### src/rtl/run_sequencer.sv
// Runs programs 0..NUM_PROGS-1 on a core back-to-back, timing each program's RUN phase.
// Latency: go -> LAUNCH next cycle; START_HOLD launch cycles; count_valid one cycle after core_done/timeout.
// Backpressure: none; go is only accepted in IDLE, core_done only observed in RUN.
module run_sequencer #(
  parameter int NUM_PROGS  = 3,
  parameter int START_HOLD = 2,
  parameter int TIMEOUT    = 4096
) (
  input  logic        clk,
  input  logic        reset,
  input  logic        go,
  input  logic        core_done,
  output logic        core_start,
  output logic [1:0]  prog_sel,
  output logic        busy,
  output logic        all_done,
  output logic        timeout_err,
  output logic [15:0] cycle_count,
  output logic        count_valid
);

  localparam int                HOLD_W    = (START_HOLD > 1) ? $clog2(START_HOLD) : 1;
  localparam logic [HOLD_W-1:0] HOLD_LAST = HOLD_W'(START_HOLD - 1);
  localparam logic [15:0]       CNT_LAST  = 16'(TIMEOUT - 1);
  localparam logic [15:0]       CNT_FULL  = 16'(TIMEOUT);
  localparam logic [1:0]        LAST_PROG = 2'(NUM_PROGS - 1);

  typedef enum logic [2:0] {
    S_IDLE,
    S_LAUNCH,
    S_RUN,
    S_NEXT,
    S_FINISH
  } state_t;

  state_t            state;
  state_t            state_nxt;
  logic [HOLD_W-1:0] hold_cnt;
  logic [15:0]       run_cnt;

  // The core's PC is held at the program entry in every state except RUN.
  assign core_start = (state != S_RUN);

  // State register.
  always_ff @(posedge clk) begin
    if (reset) begin
      state <= S_IDLE;
    end else begin
      state <= state_nxt;
    end
  end

  // Next-state decode; core_done beats the timeout when both occur together.
  always_comb begin
    state_nxt = state;
    case (state)
      S_IDLE:   if (go) state_nxt = S_LAUNCH;
      S_LAUNCH: if (hold_cnt == HOLD_LAST) state_nxt = S_RUN;
      S_RUN: begin
        if (core_done) begin
          state_nxt = S_NEXT;
        end else if (run_cnt == CNT_LAST) begin
          state_nxt = S_FINISH;
        end
      end
      S_NEXT:   state_nxt = (prog_sel == LAST_PROG) ? S_FINISH : S_LAUNCH;
      S_FINISH: state_nxt = S_IDLE;
      default:  state_nxt = S_IDLE;
    endcase
  end

  // Counters, program index and status flags, updated alongside the state.
  always_ff @(posedge clk) begin
    if (reset) begin
      hold_cnt    <= '0;
      run_cnt     <= '0;
      prog_sel    <= '0;
      busy        <= 1'b0;
      all_done    <= 1'b0;
      timeout_err <= 1'b0;
      cycle_count <= '0;
      count_valid <= 1'b0;
    end else begin
      count_valid <= 1'b0;
      case (state)
        S_IDLE: begin
          if (go) begin
            prog_sel    <= '0;
            all_done    <= 1'b0;
            timeout_err <= 1'b0;
            busy        <= 1'b1;
            hold_cnt    <= '0;
          end
        end
        S_LAUNCH: begin
          if (hold_cnt == HOLD_LAST) begin
            run_cnt  <= '0;
            hold_cnt <= '0;
          end else begin
            hold_cnt <= hold_cnt + HOLD_W'(1);
          end
        end
        S_RUN: begin
          if (core_done) begin
            cycle_count <= run_cnt;
            count_valid <= 1'b1;
          end else if (run_cnt == CNT_LAST) begin
            // Abort the whole sequence; prog_sel keeps pointing at the culprit.
            timeout_err <= 1'b1;
            cycle_count <= CNT_FULL;
            count_valid <= 1'b1;
          end else begin
            run_cnt <= run_cnt + 16'd1;
          end
        end
        S_NEXT: begin
          if (prog_sel != LAST_PROG) begin
            prog_sel <= prog_sel + 2'd1;
            hold_cnt <= '0;
          end
        end
        S_FINISH: begin
          busy     <= 1'b0;
          all_done <= 1'b1;
        end
        default: ;
      endcase
    end
  end

endmodule

### config.mk
export PLATFORM = asap7
export DESIGN_NAME = run_sequencer
export DESIGN_NICKNAME = d
export VERILOG_FILES = /design/src/rtl/run_sequencer.sv
export SDC_FILE = /design/constraint.sdc
export NUM_CORES = 1
export LEC_CHECK = 0
export BUFFER_PORTS_ARGS = -buffer_cell BUFx2_ASAP7_75t_R
export CORE_ASPECT_RATIO = 1.1
export CORE_MARGIN = 2.5
export CORE_UTILIZATION = 40
export CORNER = BC
export CTS_BUF_LIST = BUFx8_ASAP7_75t_R
export DETAILED_ROUTE_END_ITERATION = 8
export HOLD_SLACK_MARGIN = 10.0
export PLACE_DENSITY = 0.66
export SLEW_MARGIN = 10
export SYNTH_ARGS = -nofsm -noshare
export SYNTH_HDL_FRONTEND = slang
export SYNTH_SLANG_ARGS = --single-unit
### constraint.sdc
# times in ps, capacitances in fF
create_clock -name clk -period 222 [get_ports clk]
set_clock_uncertainty 5 [all_clocks]
set_input_delay 44.4 -clock clk [delete_from_list [all_inputs] [get_ports clk]]
set_output_delay 44.4 -clock clk [all_outputs]
set_load 10 [all_outputs]
Word level (Yosys, flattened, before mapping)

Cells that the tools add are included.

Register bits after elaboration: 42
Output and inout port bits: 23

Bitwise operators: 1
Equal/unequal tests: 15
Add/subtract/negate cells: 3
Reductions and logical operators: 15
Multiplexer cells: 27

Operators by type and width:

| kind                                                   | number |
|---|---|
| 2-to-1 mux 16 bit                                      | 5 |
| one-hot mux 16 bit (2 select lines)                    | 1 |
| adder 16 x 1 -> 16 bit (second input constant)         | 1 |
| == test 16 x 12 -> 1 bit (second input constant)       | 1 |
| 2-to-1 mux 3 bit                                       | 5 |
| inequality test 2 bit (second input constant)          | 7 |
| one-hot mux 3 bit (4 select lines)                     | 1 |
| nonzero test 2 bit                                     | 5 |
| AND reduction 3 bit                                    | 3 |
| 2-to-1 mux 1 bit                                       | 8 |
| AND reduction 4 bit                                    | 2 |
| == test 3 x 2 -> 1 bit (second input constant)         | 2 |
| one-hot mux 1 bit (2 select lines)                     | 3 |
| 2-to-1 mux 2 bit                                       | 2 |
| one-hot mux 2 bit (2 select lines)                     | 1 |
| AND reduction 2 bit                                    | 2 |
| == test 3 x 1 -> 1 bit (second input constant)         | 1 |
| == test 3 bit (second input constant)                  | 1 |
| zero test 3 bit                                        | 1 |
| inequality test 3 x 2 -> 1 bit (second input constant) | 1 |
| inequality test 3 bit (second input constant)          | 1 |
| one-hot mux 1 bit (3 select lines)                     | 1 |
| nonzero test 3 bit                                     | 1 |
| adder 2 x 1 -> 2 bit (second input constant)           | 1 |
| 4 further kinds                                        | 4 |

Depth between registers and ports, before layout

Gate-level depths: netlist of run 1.

Depth after elaboration: 4
Mapped depth: 8

Worst setup path after synthesis of run 1

No wires, ideal clock.

Path kind: flip-flop to flip-flop
Start: register run_cnt[2]
End: register run_cnt[2]
Setup time: 9.3 ps
Arrival time: 202.8 ps
Stages on the path, launching flop included: 7
Clock period less this slack: 217.1 ps
Path slack: 4.9 ps
Cell sequence: DFFHQNx1 OR4x1 BUFx6f OR3x2 OR3x2 AND2x2 AO221x2

Word-level cells in the longest chain between the ends: 4

Ends and longest elaborated chain:

| item                                | line | RTL |
|---|---|---|
| start: declaration                  | 39   | `logic [15:0] run_cnt;` |
| start signal: assignment            | 113  | `run_cnt <= run_cnt + 16'd1;` |
| adder 16 x 1 -> 16 bit              | 113  |  |
| 2-to-1 mux 16 bit                   | 107  | `end else if (run_cnt == CNT_LAST) begin` |
| 2-to-1 mux 16 bit                   | 104  | `if (core_done) begin` |
| one-hot mux 16 bit (2 select lines) | 85   | `case (state)` |

Parallel ways exist; a longest one is shown, timed or not. The select of a mux whose other input is x is not followed.
A chain may end at the register's enable or synchronous reset.

Final worst setup path of run 1

Start: register state[0]
End: output port core_start

Word-level cells in the longest chain between the ends: 1

Ends and longest elaborated chain:

| item                           | line | RTL |
|---|---|---|
| start: declaration             | 36   | `state_t state;` |
| start signal: assignment       | 49   | `state <= state_nxt;` |
| inequality test 3 x 2 -> 1 bit | 42   | `assign core_start = (state != S_RUN);` |
| end: declaration               | 13   | `output logic core_start,` |

Every way passes these cells.

==> results of run 1 <==
## timing repair
| action | 4_1_cts | 5_1_grt |
|---|---|---|
| setup buffers | 1 | 0 |
| resized for setup | 0 | 0 |
| setup endpoints to repair | 1 | 0 |
| hold buffers | 0 | 0 |
| hold endpoints to repair | 0 | 0 |
## layout by cell type, fill, tap and decap left out, types with 5 or more instances in the layout
cell type and instances:
DFFHQNx1_ASAP7_75t_R 42, OR2x2_ASAP7_75t_R 12, AO221x1_ASAP7_75t_R 5, BUFx2_ASAP7_75t_R 26
OR3x1_ASAP7_75t_R 23, NOR2x1_ASAP7_75t_R 17, AND4x1_ASAP7_75t_R 5, OA21x2_ASAP7_75t_R 9
BUFx8_ASAP7_75t_R 6, AND2x2_ASAP7_75t_R 6, OA211x2_ASAP7_75t_R 7, BUFx3_ASAP7_75t_R 20
INVx1_ASAP7_75t_R 43, NAND2x1_ASAP7_75t_R 15, AOI21x1_ASAP7_75t_R 19, OR4x1_ASAP7_75t_R 13
AND3x1_ASAP7_75t_R 10, AO21x1_ASAP7_75t_R 10
## state kept, by name, summed over array words and instances (netlist names)
signal,count
cycle_count,16
run_cnt,16
state,3
prog_sel,2
all_done,1
busy,1
count_valid,1
hold_cnt,1
timeout_err,1
## routing by layer
| metal | vias to the layer above | global-route usage | wire length, um |
|---|---|---|---|
| M7 | - | 0 | 0 |
| M3 | 119 | 0.08348 | 330 |
| M2 | 1381 | 0.09444 | 293 |
| M4 | 16 | 0.01773 | 69 |
| M1 | 1043 | - | - |
| M5 | 0 | 0.01084 | 15 |
| M6 | 0 | 0 | 0 |
## power by group through the flow
stage	Clock, W	Sequential, W	Combinational, W
2_1_floorplan	0	0.000327	0.000188
3_3_place_gp	0	0.000328	0.000216
3_5_place_dp	0	0.000328	0.000216
4_1_cts	0.000233	0.000318	0.000217
5_1_grt	0.000239	0.000319	0.000227
6_report	0.000232	0.000318	0.000217
## worst paths after layout
check,from,endpoint,depth (start not counted)
worst max-delay path,state[0],core_start,4
worst min-delay path,reset,prog_sel[0],2
worst max register to register,run_cnt[3],cycle_count[10],7
worst min register to register,run_cnt[3],run_cnt[3],1
## stage by stage
step	instances	instance area [sq um]	utilization	total power, W
3_5_place_dp	381	38.67	0.4677	0.0005437
3_3_place_gp	381	38.67	0.4677	0.0005434
5_1_grt	390	39.95	0.4832	0.0007847
4_1_cts	390	39.95	0.4832	0.0007683
6_report	390	39.95	0.4832	0.0007662
2_1_floorplan	279	34.03	-	0.0005150
## area by class of cell
type	instances	share of cell area
multi-input cells	179	0.4682
flip-flops and latches	42	0.3066
repair buffers	47	0.09489
well taps	70	0.05109
inverters	44	0.04927
clock buffers	6	0.02628
clock inverters	2	0.003650
## worst reg2reg max path: stages, from the launching register on
cell and delay [ps]:
DFFHQNx1_ASAP7_75t_R 44, OR4x1_ASAP7_75t_R 21, BUFx3_ASAP7_75t_R 18, OR2x2_ASAP7_75t_R 23
NOR3x2_ASAP7_75t_R 23, BUFx3_ASAP7_75t_R 28, OR3x1_ASAP7_75t_R 25, AOI21x1_ASAP7_75t_R 9
## kinds of logic (layout without fill, tap and decap cells)
group | Yosys count | count (layout) | synth area share
simple gates | 112 | 112 | 0.3115
compound gates | 66 | 66 | 0.2335
xor+xnor | 1 | 1 | 0.004713
buf+inv | 58 | 99 | 0.09040
flops | 42 | 42 | 0.3599
==> implementation parameters, run 1 <==
Parameter                              Value

Setup path
  Sort of element at the start of the critical path    flip-flop
  CP Data Arrival Time    167 ps
  Critical-path cell list    AND2x2, AND2x4, INVx4, BUFx2
  Required time at the worst-slack endpoint    173 ps
  Peak fanout along the critical path    7
  Cell with the biggest individual delay on the critical path    DFFHQNx1_ASAP7_75t_R
  CP delay by family, top    simple AND/OR/NAND/NOR gates
  Critical path class    reg -> out
  Buffers & Inverters on Critical Path    2
  Worst setup slack for register-to-register paths    13 ps
  Endpoint type of the worst setup path    output port
  Worst stage delay on the critical path    43 ps

Logic synthesis
  Synthesized area per cell    0.1220 sq um
  Ys Warns    1
  Ranking of synthesized cells by area    DFFHQNx1_ASAP7_75t_R (36%), AOI21x1_ASAP7_75t_R (6.5%), OR3x1_ASAP7_75t_R (5.9%)
  Syn nets    283
  Cells after synthesis    279
  Most frequent cell after synthesis    INVx1_ASAP7_75t_R
  Synth Flop Type    DFFHQNx1_ASAP7_75t_R
  Area of the mapped netlist    34.03 sq um
  Flop and latch count out of synthesis    42
  Top cells by instance count after synthesis    INVx1_ASAP7_75t_R (43), DFFHQNx1_ASAP7_75t_R (42), OR3x1_ASAP7_75t_R (23), AOI21x1_ASAP7_75t_R (19), NOR2x1_ASAP7_75t_R (17)
  Synth async-reset ratio    0
  Fraction of synthesized cell area taken by the top area cell type    0.3599
  Leading area contributor after synthesis    DFFHQNx1_ASAP7_75t_R
  Register area share after synthesis    0.3599
  Yosys cell types    37

Global routing
  Pin count of the biggest net entering global routing    28
  Overall fraction of global-route tracks in use    0.04263
  First-pass GRT wire length    1.151 mm
  GR Overflow Total    0
  Via count of the first global-routing pass    2333

Floorplan
  Die X-Extent    13.79 um
  Die span in y    14.67 um
  Core Rows    35
  Total Die Area    202.4 sq um
  Number of I/O pins    27
  Effective utilization at floorplan    0.4116
  Standard cell core area    82.67 sq um

Pwr
  Clock share of power    0.302
  Internal power of the cells    0.0005192 W
  Net load switching power    0.0002470 W
  Combinational share of power    0.283
  Share of total power in sequential cells    0.415
  Areal power density over the cells    19180 nW/um^2
  Switching fraction of total power    0.3224
  Static leakage power    25.94 nW
  Maximum resistive drop on vdd    4.620 mV

Clock tree
  Clk sink count    42
  Skew-Pair Late Insertion Delay    37 ps
  CTS Root Cell    BUFx8_ASAP7_75t_R
  Num CTS Buffers    5
  Number of buffers between clock root and the deepest sink    2
  Clock transition time at the flip-flop clock pins of the worst setup and hold paths    13 ps
  Number of levels in the clock H-tree    2
  CTS tree    done

Timing
  Final critical-path share of the clock period    0.9739
  Period minus WS final    216.2 ps
  Aggregate negative setup slack    0 ps
  Pins over their slew limit    0
  Tightest hold margin    16.15 ps
  Final hold viol count    0
  Max Fclk    4625 MHz
  Relative slew margins    0.7962
  Post-route setup slack    5.795 ps
  Setup repair after global routing missed its margin    no
  Actual slew at the worst max-slew pin    65.23 ps
  Final count of negative-setup-slack endpoints    0

Final layout
  Area of all sequential standard cells    12.25 sq um
  Footprint of the multi-input gates    18.71 sq um
  P&R area growth vs syn    17.39%
  Filler cell count in the final layout    445
  Nets    323
  Antenna diode count    0
  Layout cell share with drive strength beyond 1    0.3125

Worst hold path
  Worst min path class    in -> reg

Place
  Setup WS pre-CTS    14.86 ps
  Final GP Congestion    0.5448
  Port buffer count    26
  Post-detail-place hpwl    531.3 um

Route
  Routed length per instance    1.815 um
  Total via count after detailed routing    2559
  Antenna Violating Nets Remaining    0
  Post-DR vias/cell    6.562
  Count of routing violations after the opening detailed-route iteration    63
  Length of the first detailed-routing pass in iterations    3
  DRC violations left    0
  Total wire length    708 um

Run
  Total of max-cap violations    0

Outcome
  Run status    completed
Note: power is estimated with default switching activity, not from simulation.
==> inputs of run 2 (changes only) <==
--- a/config.mk
+++ b/config.mk
@@ -5,6 +5,7 @@
 export SDC_FILE = /design/constraint.sdc
 export NUM_CORES = 1
 export LEC_CHECK = 0
+export ABC_AREA = 1
 export BUFFER_PORTS_ARGS = -buffer_cell BUFx2_ASAP7_75t_R
 export CORE_ASPECT_RATIO = 1.1
 export CORE_MARGIN = 2.5
@@ -13,7 +14,7 @@
 export CTS_BUF_LIST = BUFx8_ASAP7_75t_R
 export DETAILED_ROUTE_END_ITERATION = 8
 export HOLD_SLACK_MARGIN = 10.0
-export PLACE_DENSITY = 0.66
+export PLACE_DENSITY = 0.65
 export SLEW_MARGIN = 10
 export SYNTH_ARGS = -nofsm -noshare
 export SYNTH_HDL_FRONTEND = slang
==> implementation parameters, run 2 <==
Parameter                              Value

Logic synthesis
  Most frequent cell after synthesis    NAND2x1_ASAP7_75t_R (was INVx1_ASAP7_75t_R)
  Area of the mapped netlist    38.32 sq um (was 34.03 sq um)
  Fraction of synthesized cell area taken by the top area cell type    0.3196 (was 0.3599)
  Ranking of synthesized cells by area    DFFHQNx1_ASAP7_75t_R (32%), NAND2x1_ASAP7_75t_R (17%), AOI21x1_ASAP7_75t_R (13%) (was DFFHQNx1_ASAP7_75t_R (36%), AOI21x1_ASAP7_75t_R (6.5%), OR3x1_ASAP7_75t_R (5.9%))
  Syn nets    334 (was 283)
  Flop and latch count out of synthesis    42 (unchanged)
  Ys Warns    1 (unchanged)
  Synth Flop Type    DFFHQNx1_ASAP7_75t_R (unchanged)
  Cells after synthesis    330 (was 279)
  Leading area contributor after synthesis    DFFHQNx1_ASAP7_75t_R (unchanged)
  Yosys cell types    26 (was 37)
  Synthesized area per cell    0.1161 sq um (was 0.1220 sq um)
  Register area share after synthesis    0.3196 (was 0.3599)
  Synth async-reset ratio    0 (unchanged)
  Top cells by instance count after synthesis    NAND2x1_ASAP7_75t_R (73), INVx1_ASAP7_75t_R (57), AOI21x1_ASAP7_75t_R (42), DFFHQNx1_ASAP7_75t_R (42), NOR2x1_ASAP7_75t_R (32) (was INVx1_ASAP7_75t_R (43), DFFHQNx1_ASAP7_75t_R (42), OR3x1_ASAP7_75t_R (23), AOI21x1_ASAP7_75t_R (19), NOR2x1_ASAP7_75t_R (17))

Worst hold path
  Worst min path class    reg -> reg (was in -> reg)
  Hold Path Origin    cycle_count[12] (was reset)
  Endpoint of the worst hold-timing path    cycle_count[12] (was prog_sel[0])
  Number of cells traversed by the worst hold path    1 (was 2)

Place
  Setup WS pre-CTS    7.367 ps (was 14.86 ps)
  Final GP Congestion    0.5649 (was 0.5448)
  Post-detail-place hpwl    529.7 um (was 531.3 um)
  Port buffer count    26 (unchanged)

Setup path
  Worst Reg-to-Reg Cells    8 (was 7)
  Endpoint type of the worst setup path    output port (unchanged)
  Cell with the biggest individual delay on the critical path    DFFHQNx2_ASAP7_75t_R (was DFFHQNx1_ASAP7_75t_R)
  Worst setup slack for register-to-register paths    10 ps (was 13 ps)
  Sort of element at the start of the critical path    flip-flop (unchanged)
  CP Data Arrival Time    166 ps (was 167 ps)
  Required time at the worst-slack endpoint    173 ps (about the same)
  Critical path class    reg -> out (unchanged)
  Peak fanout along the critical path    10 (was 7)
  Worst stage delay on the critical path    55 ps (was 43 ps)
  Critical-path cell list    AND3x4, INVx8, BUFx3 (was AND2x2, AND2x4, INVx4, BUFx2)
  Origin of the critical flop-to-flop path    state[1] (was run_cnt[3])
  Worst reg2reg path endpoint    run_cnt[8] (was cycle_count[10])

Final layout
  Antenna diode count    0 (unchanged)
  Most frequent standard cell in the layout excluding fill and tap cells    NAND2x1_ASAP7_75t_R (was INVx1_ASAP7_75t_R)
  Area of all sequential standard cells    12.28 sq um (was 12.25 sq um)
  Nets    372 (was 323)
  Highest-count cells in the layout ignoring fill and taps    NAND2x1_ASAP7_75t_R (73), INVx1_ASAP7_75t_R (58), AOI21x1_ASAP7_75t_R (42), DFFHQNx1_ASAP7_75t_R (40), NOR2x1_ASAP7_75t_R (32) (was INVx1_ASAP7_75t_R (43), DFFHQNx1_ASAP7_75t_R (42), BUFx2_ASAP7_75t_R (26), OR3x1_ASAP7_75t_R (23), BUFx3_ASAP7_75t_R (20))
  Layout cell share with drive strength beyond 1    0.2331 (was 0.3125)
  P&R area growth vs syn    14.12% (was 17.39%)
  Filler cell count in the final layout    495 (was 445)
  Registers with the highest flip-flop counts    cycle_count: 16 flops, run_cnt: 16 flops, state: 3 flops (unchanged)
  Footprint of the multi-input gates    21.94 sq um (was 18.71 sq um)

Route
  Total wire length    676 um (was 708 um)
  Count of routing violations after the opening detailed-route iteration    43 (was 63)
  Length of the first detailed-routing pass in iterations    2 (was 3)
  Routed length per instance    1.526 um (was 1.815 um)
  Antenna Violating Nets Remaining    0 (unchanged)
  DRC violations left    0 (unchanged)
  Post-DR vias/cell    5.551 (was 6.562)
  Total via count after detailed routing    2459 (was 2559)

Global routing
  Pin count of the biggest net entering global routing    37 (was 28)
  GR Overflow Total    0 (unchanged)
  Via count of the first global-routing pass    2339 (was 2333)
  Overall fraction of global-route tracks in use    0.03882 (was 0.04263)
  First-pass GRT wire length    1.126 mm (was 1.151 mm)

Clock tree
  Number of levels in the clock H-tree    2 (unchanged)
  Clock transition time at the flip-flop clock pins of the worst setup and hold paths    12 ps (was 13 ps)
  Skew-Pair Late Insertion Delay    38 ps (was 37 ps)
  CTS tree    done (unchanged)
  Number of buffers between clock root and the deepest sink    2 (unchanged)
  Clk sink count    42 (unchanged)
  CTS Root Cell    BUFx8_ASAP7_75t_R (unchanged)
  Num CTS Buffers    5 (unchanged)

Timing
  Actual slew at the worst max-slew pin    95.68 ps (was 65.23 ps)
  Final hold viol count    0 (unchanged)
  Max Fclk    4649 MHz (was 4625 MHz)
  Period minus WS final    215.1 ps (was 216.2 ps)
  Post-route setup slack    6.894 ps (was 5.795 ps)
  Setup repair after global routing missed its margin    no (unchanged)
  Relative slew margins    0.7010 (was 0.7962)
  Pins over their slew limit    0 (unchanged)
  Final critical-path share of the clock period    0.9689 (was 0.9739)
  Aggregate negative setup slack    0 ps (unchanged)
  Final count of negative-setup-slack endpoints    0 (unchanged)

Outcome
  Run status    completed (unchanged)

Floorplan
  Die X-Extent    14.33 um (was 13.79 um)
  Standard cell core area    92.79 sq um (was 82.67 sq um)
  Core Rows    37 (was 35)
  Total Die Area    218.7 sq um (was 202.4 sq um)
  Effective utilization at floorplan    0.4129 (was 0.4116)
  Die span in y    15.26 um (was 14.67 um)
  Number of I/O pins    27 (unchanged)

Run
  Total of max-cap violations    0 (unchanged)

Pwr
  Static leakage power    27.99 nW (was 25.94 nW)
  Overall power of the completed layout    0.0009608 W (was 0.0007662 W)
  Areal power density over the cells    21970 nW/um^2 (was 19180 nW/um^2)
  Maximum resistive drop on vdd    5.166 mV (was 4.620 mV)
-- run 2: cell count changes after synthesis, sizes merged, moves of 8 or more --
cell,delta
AOI21,+23
INV,+15
NAND2,+60
NAND3,+8
NOR2,+17
OR2,-11
OR3,-25
OR4,-12
-- run 2: worst max path at each step --
stage                           from               to
after floorplan           run_cnt[0]  cycle_count[10]
after global placement      state[1]   cycle_count[4]
final                       state[2]       core_start
after detailed placement    state[1]   cycle_count[6]
after CTS                   state[1]       core_start
after global routing        state[1]       run_cnt[1]
-- run 2: logic make-up after synthesis --
family	share of synthesized area
flops	0.3196
compound gates	0.1925
xor+xnor	0.02093
buf+inv	0.1107
simple gates	0.3562
-- run 2: critical path, delay by kind of cell (launching register included) --
family	cells	cell delay, ps
DFF	1	55
buffers and inverters	2	34
and+or+nand+nor	1	32
-- run 2: what timing repair did --
item	in CTS	in global routing
gates resized for setup	4	2
setup endpoints to repair	1	7
setup buffers	0	2
hold buffers	0	0
-- run 2: routing by layer --
layer	vias to the layer above	wire length, um	part of all wire	track usage
M1	1085	-	-	-
M7	-	0	0	0
M4	13	61	0.090	0.01919
M5	0	14	0.021	0.008871
M6	0	0	0	0
M3	79	310	0.46	0.07410
M2	1282	289	0.43	0.08650
-- run 2: cell type report --
cell class,count,area share
Clock inverter,3,0.003668
Multi-Input combinational cell,216,0.5018
Tap cell,74,0.04935
Inverter,59,0.06202
Clock buffer,5,0.02001
Sequential cell,42,0.2808
Timing Repair Buffer,44,0.08236
-- run 2: power breakdown --
part / internal, W / switching, W / total, W
logic: 0.000139 / 0.000280 / 0.000419
registers: 0.000320 / 0.0000157 / 0.000336
clock network: 0.000107 / 0.0000994 / 0.000206
total: 0.000566 / 0.000395 / 0.000961
-- run 2: through the flow --
step                  util  cells  area, sq um  hold slack, ps
CTS                 0.4690    441        43.52           31.84
finish              0.4712    443        43.73           31.70
global route        0.4712    443        43.73           33.63
floorplan                -    330        38.32           30.10
detailed placement  0.4563    433        42.34           31.54
global placement    0.4563    433        42.34           31.02
==> inputs of run 3 (changes only) <==
--- a/config.mk
+++ b/config.mk
@@ -9,12 +9,13 @@
 export BUFFER_PORTS_ARGS = -buffer_cell BUFx2_ASAP7_75t_R
 export CORE_ASPECT_RATIO = 1.1
 export CORE_MARGIN = 2.5
-export CORE_UTILIZATION = 40
+export CORE_UTILIZATION = 44
 export CORNER = BC
 export CTS_BUF_LIST = BUFx8_ASAP7_75t_R
 export DETAILED_ROUTE_END_ITERATION = 8
 export HOLD_SLACK_MARGIN = 10.0
-export PLACE_DENSITY = 0.65
+export PLACE_DENSITY = 0.7
+export SETUP_SLACK_MARGIN = 15.0
 export SLEW_MARGIN = 10
 export SYNTH_ARGS = -nofsm -noshare
 export SYNTH_HDL_FRONTEND = slang
==> implementation parameters, run 3 (same netlist as run 2, synthesis figures left out) <==
Parameter                              Value

Floorplan
  Die span in y    14.79 um (was 15.26 um)
  Total Die Area    205.5 sq um (was 218.7 sq um)
  Effective utilization at floorplan    0.4578 (was 0.4129)
  Standard cell core area    83.69 sq um (was 92.79 sq um)
  Number of I/O pins    27 (unchanged)
  Die X-Extent    13.90 um (was 14.33 um)
  Core Rows    35 (was 37)

Route
  DRC violations left    0 (unchanged)
  Post-DR vias/cell    5.824 (was 5.551)
  Wire length the detailed router placed on M2    291 um (was 289 um)
  Antenna Violating Nets Remaining    0 (unchanged)
  Total wire length    690 um (was 676 um)
  Total M3 wirelength after detailed routing    310 um (unchanged)
  M4 Wirelength    68 um (was 61 um)
  Count of routing violations after the opening detailed-route iteration    26 (was 43)
  Total via count after detailed routing    2580 (was 2459)
  Routed length per instance    1.558 um (was 1.526 um)
  Length of the first detailed-routing pass in iterations    3 (was 2)

Global routing
  Overall fraction of global-route tracks in use    0.04231 (was 0.03882)
  GR Overflow Total    0 (unchanged)
  Via count of the first global-routing pass    2428 (was 2339)
  First-pass GRT wire length    1.135 mm (was 1.126 mm)
  Pin count of the biggest net entering global routing    37 (unchanged)

Clock tree
  Number of levels in the clock H-tree    2 (unchanged)
  Clk sink count    42 (unchanged)
  Number of buffers between clock root and the deepest sink    2 (unchanged)
  CTS tree    done (unchanged)
  Hold-fix buffers, CTS    0 (unchanged)
  Clock transition time at the flip-flop clock pins of the worst setup and hold paths    12 ps (about the same)
  Num CTS Buffers    5 (unchanged)
  Skew-Pair Late Insertion Delay    37 ps (was 38 ps)
  CTS Root Cell    BUFx8_ASAP7_75t_R (unchanged)

Pwr
  Maximum resistive drop on vdd    8.418 mV (was 5.166 mV)
  Areal power density over the cells    22770 nW/um^2 (was 21970 nW/um^2)
  Static leakage power    28.99 nW (was 27.99 nW)

Final layout
  Most frequent standard cell in the layout excluding fill and tap cells    NAND2x1_ASAP7_75t_R (unchanged)
  Registers with the highest flip-flop counts    cycle_count: 16 flops, run_cnt: 16 flops, state: 3 flops (unchanged)
  Final std cell area, no fill    44.28 sq um (was 43.73 sq um)
  Highest-count cells in the layout ignoring fill and taps    NAND2x1_ASAP7_75t_R (73), INVx1_ASAP7_75t_R (57), AOI21x1_ASAP7_75t_R (42), DFFHQNx1_ASAP7_75t_R (39), NOR2x1_ASAP7_75t_R (32) (was NAND2x1_ASAP7_75t_R (73), INVx1_ASAP7_75t_R (58), AOI21x1_ASAP7_75t_R (42), DFFHQNx1_ASAP7_75t_R (40), NOR2x1_ASAP7_75t_R (32))
  Filler cell count in the final layout    452 (was 495)
  Area of all sequential standard cells    12.29 sq um (was 12.28 sq um)
  Nets    376 (was 372)
  P&R area growth vs syn    15.56% (was 14.12%)
  Footprint of the multi-input gates    21.94 sq um (unchanged)
  Antenna diode count    0 (unchanged)
  Layout cell share with drive strength beyond 1    0.2466 (was 0.2331)

Timing
  Period minus WS final    203.3 ps (was 215.1 ps)
  Final critical-path share of the clock period    0.9157 (was 0.9689)
  Pins over their slew limit    0 (unchanged)
  Final count of negative-setup-slack endpoints    0 (unchanged)
  Setup repair after global routing missed its margin    no (unchanged)
  Max Fclk    4919 MHz (was 4649 MHz)
  Actual slew at the worst max-slew pin    84.71 ps (was 95.68 ps)
  Aggregate negative setup slack    0 ps (unchanged)
  Final hold viol count    0 (unchanged)
  Relative slew margins    0.7353 (was 0.7010)

Worst hold path
  Endpoint of the worst hold-timing path    cycle_count[12] (unchanged)
  Hold Path Origin    cycle_count[12] (unchanged)
  Worst min path class    reg -> reg (unchanged)
  Number of cells traversed by the worst hold path    1 (unchanged)

Setup path
  Required time at the worst-slack endpoint    173 ps (about the same)
  Worst reg2reg path endpoint    cycle_count[9] (was run_cnt[8])
  Peak fanout along the critical path    10 (unchanged)
  Worst setup slack for register-to-register paths    20 ps (was 10 ps)
  Worst Reg-to-Reg Cells    8 (unchanged)
  Endpoint type of the worst setup path    output port (unchanged)
  CP Data Arrival Time    154 ps (was 166 ps)
  Sort of element at the start of the critical path    flip-flop (unchanged)
  Origin of the critical flop-to-flop path    run_cnt[9] (was state[1])
  Critical path class    reg -> out (unchanged)

Place
  Port buffer count    26 (unchanged)
  Final GP Congestion    0.5576 (was 0.5649)
  Post-detail-place hpwl    523.4 um (was 529.7 um)
  Area after DPL    42.14 sq um (was 42.34 sq um)

Outcome
  Run status    completed (unchanged)

Run
  Total of max-cap violations    0 (unchanged)
run 3: cell types whose count changed in the layout (fill, tap and decap cells not counted):
cell / previous run / this run
BUFx3_ASAP7_75t_R: 17 / 20
BUFx12f_ASAP7_75t_R: 0 / 1
BUFx8_ASAP7_75t_R: 5 / 6
DFFHQNx1_ASAP7_75t_R: 40 / 39
DFFHQNx2_ASAP7_75t_R: 2 / 3
INVx1_ASAP7_75t_R: 58 / 57
run 3: worst max path at each step:
stage                from              end  slack, ps
3_5_place_dp     state[1]   cycle_count[6]         17
4_1_cts          state[1]       core_start         16
5_1_grt          state[0]       core_start         15
6_report         state[0]       core_start         19
3_3_place_gp     state[2]      run_cnt[13]         21
2_1_floorplan  run_cnt[0]  cycle_count[10]         16
run 3: per-stage QoR:
step | total power (W) | setup slack (ps) | std cells | utilization | hold WS, ps
6_report | 0.001008 | 18.72 | 443 | 0.5291 | 31.43
3_5_place_dp | 0.0007491 | 16.99 | 428 | 0.5035 | 31.69
3_3_place_gp | 0.0007479 | 21.15 | 428 | 0.5035 | 30.97
2_1_floorplan | 0.0007115 | 15.61 | 330 | - | 30.10
5_1_grt | 0.001039 | 15.15 | 443 | 0.5291 | 33.40
4_1_cts | 0.0009844 | 15.93 | 438 | 0.5214 | 32.00
run 3: where the power goes:
group          total, W  switching, W  internal (W)
Clock          0.000223     0.0000979      0.000125
Combinational  0.000451      0.000291      0.000160
Sequential     0.000334     0.0000136      0.000321
run 3: worst max-delay path: stages (launching register included):
cell and delay, ps:
DFFHQNx1_ASAP7_75t_R 40, BUFx3_ASAP7_75t_R 18, AND3x4_ASAP7_75t_R 26, INVx8_ASAP7_75t_R 9
BUFx12f_ASAP7_75t_R 18
run 3: cell type report:
class	instances	share of cell area
multi-input cells	216	0.4956
flip-flops and latches	42	0.2776
repair buffers	48	0.09318
inverters	59	0.06157
well taps	70	0.04610
clock buffers	6	0.02371
clock inverters	2	0.002305
run 3: what timing repair did:
action,4_1_cts,5_1_grt
resized for setup,5,6
setup endpoints to repair,7,22
setup buffers,2,5
pin swaps,0,2
run 3: routing by layer:
metal,vias up,share of wire,global-route usage
M7,-,0,0
M6,0,0,0
M5,0,0.026,0.01312
M4,13,0.099,0.02140
M3,108,0.45,0.07860
M2,1366,0.42,0.09335
M1,1093,-,-
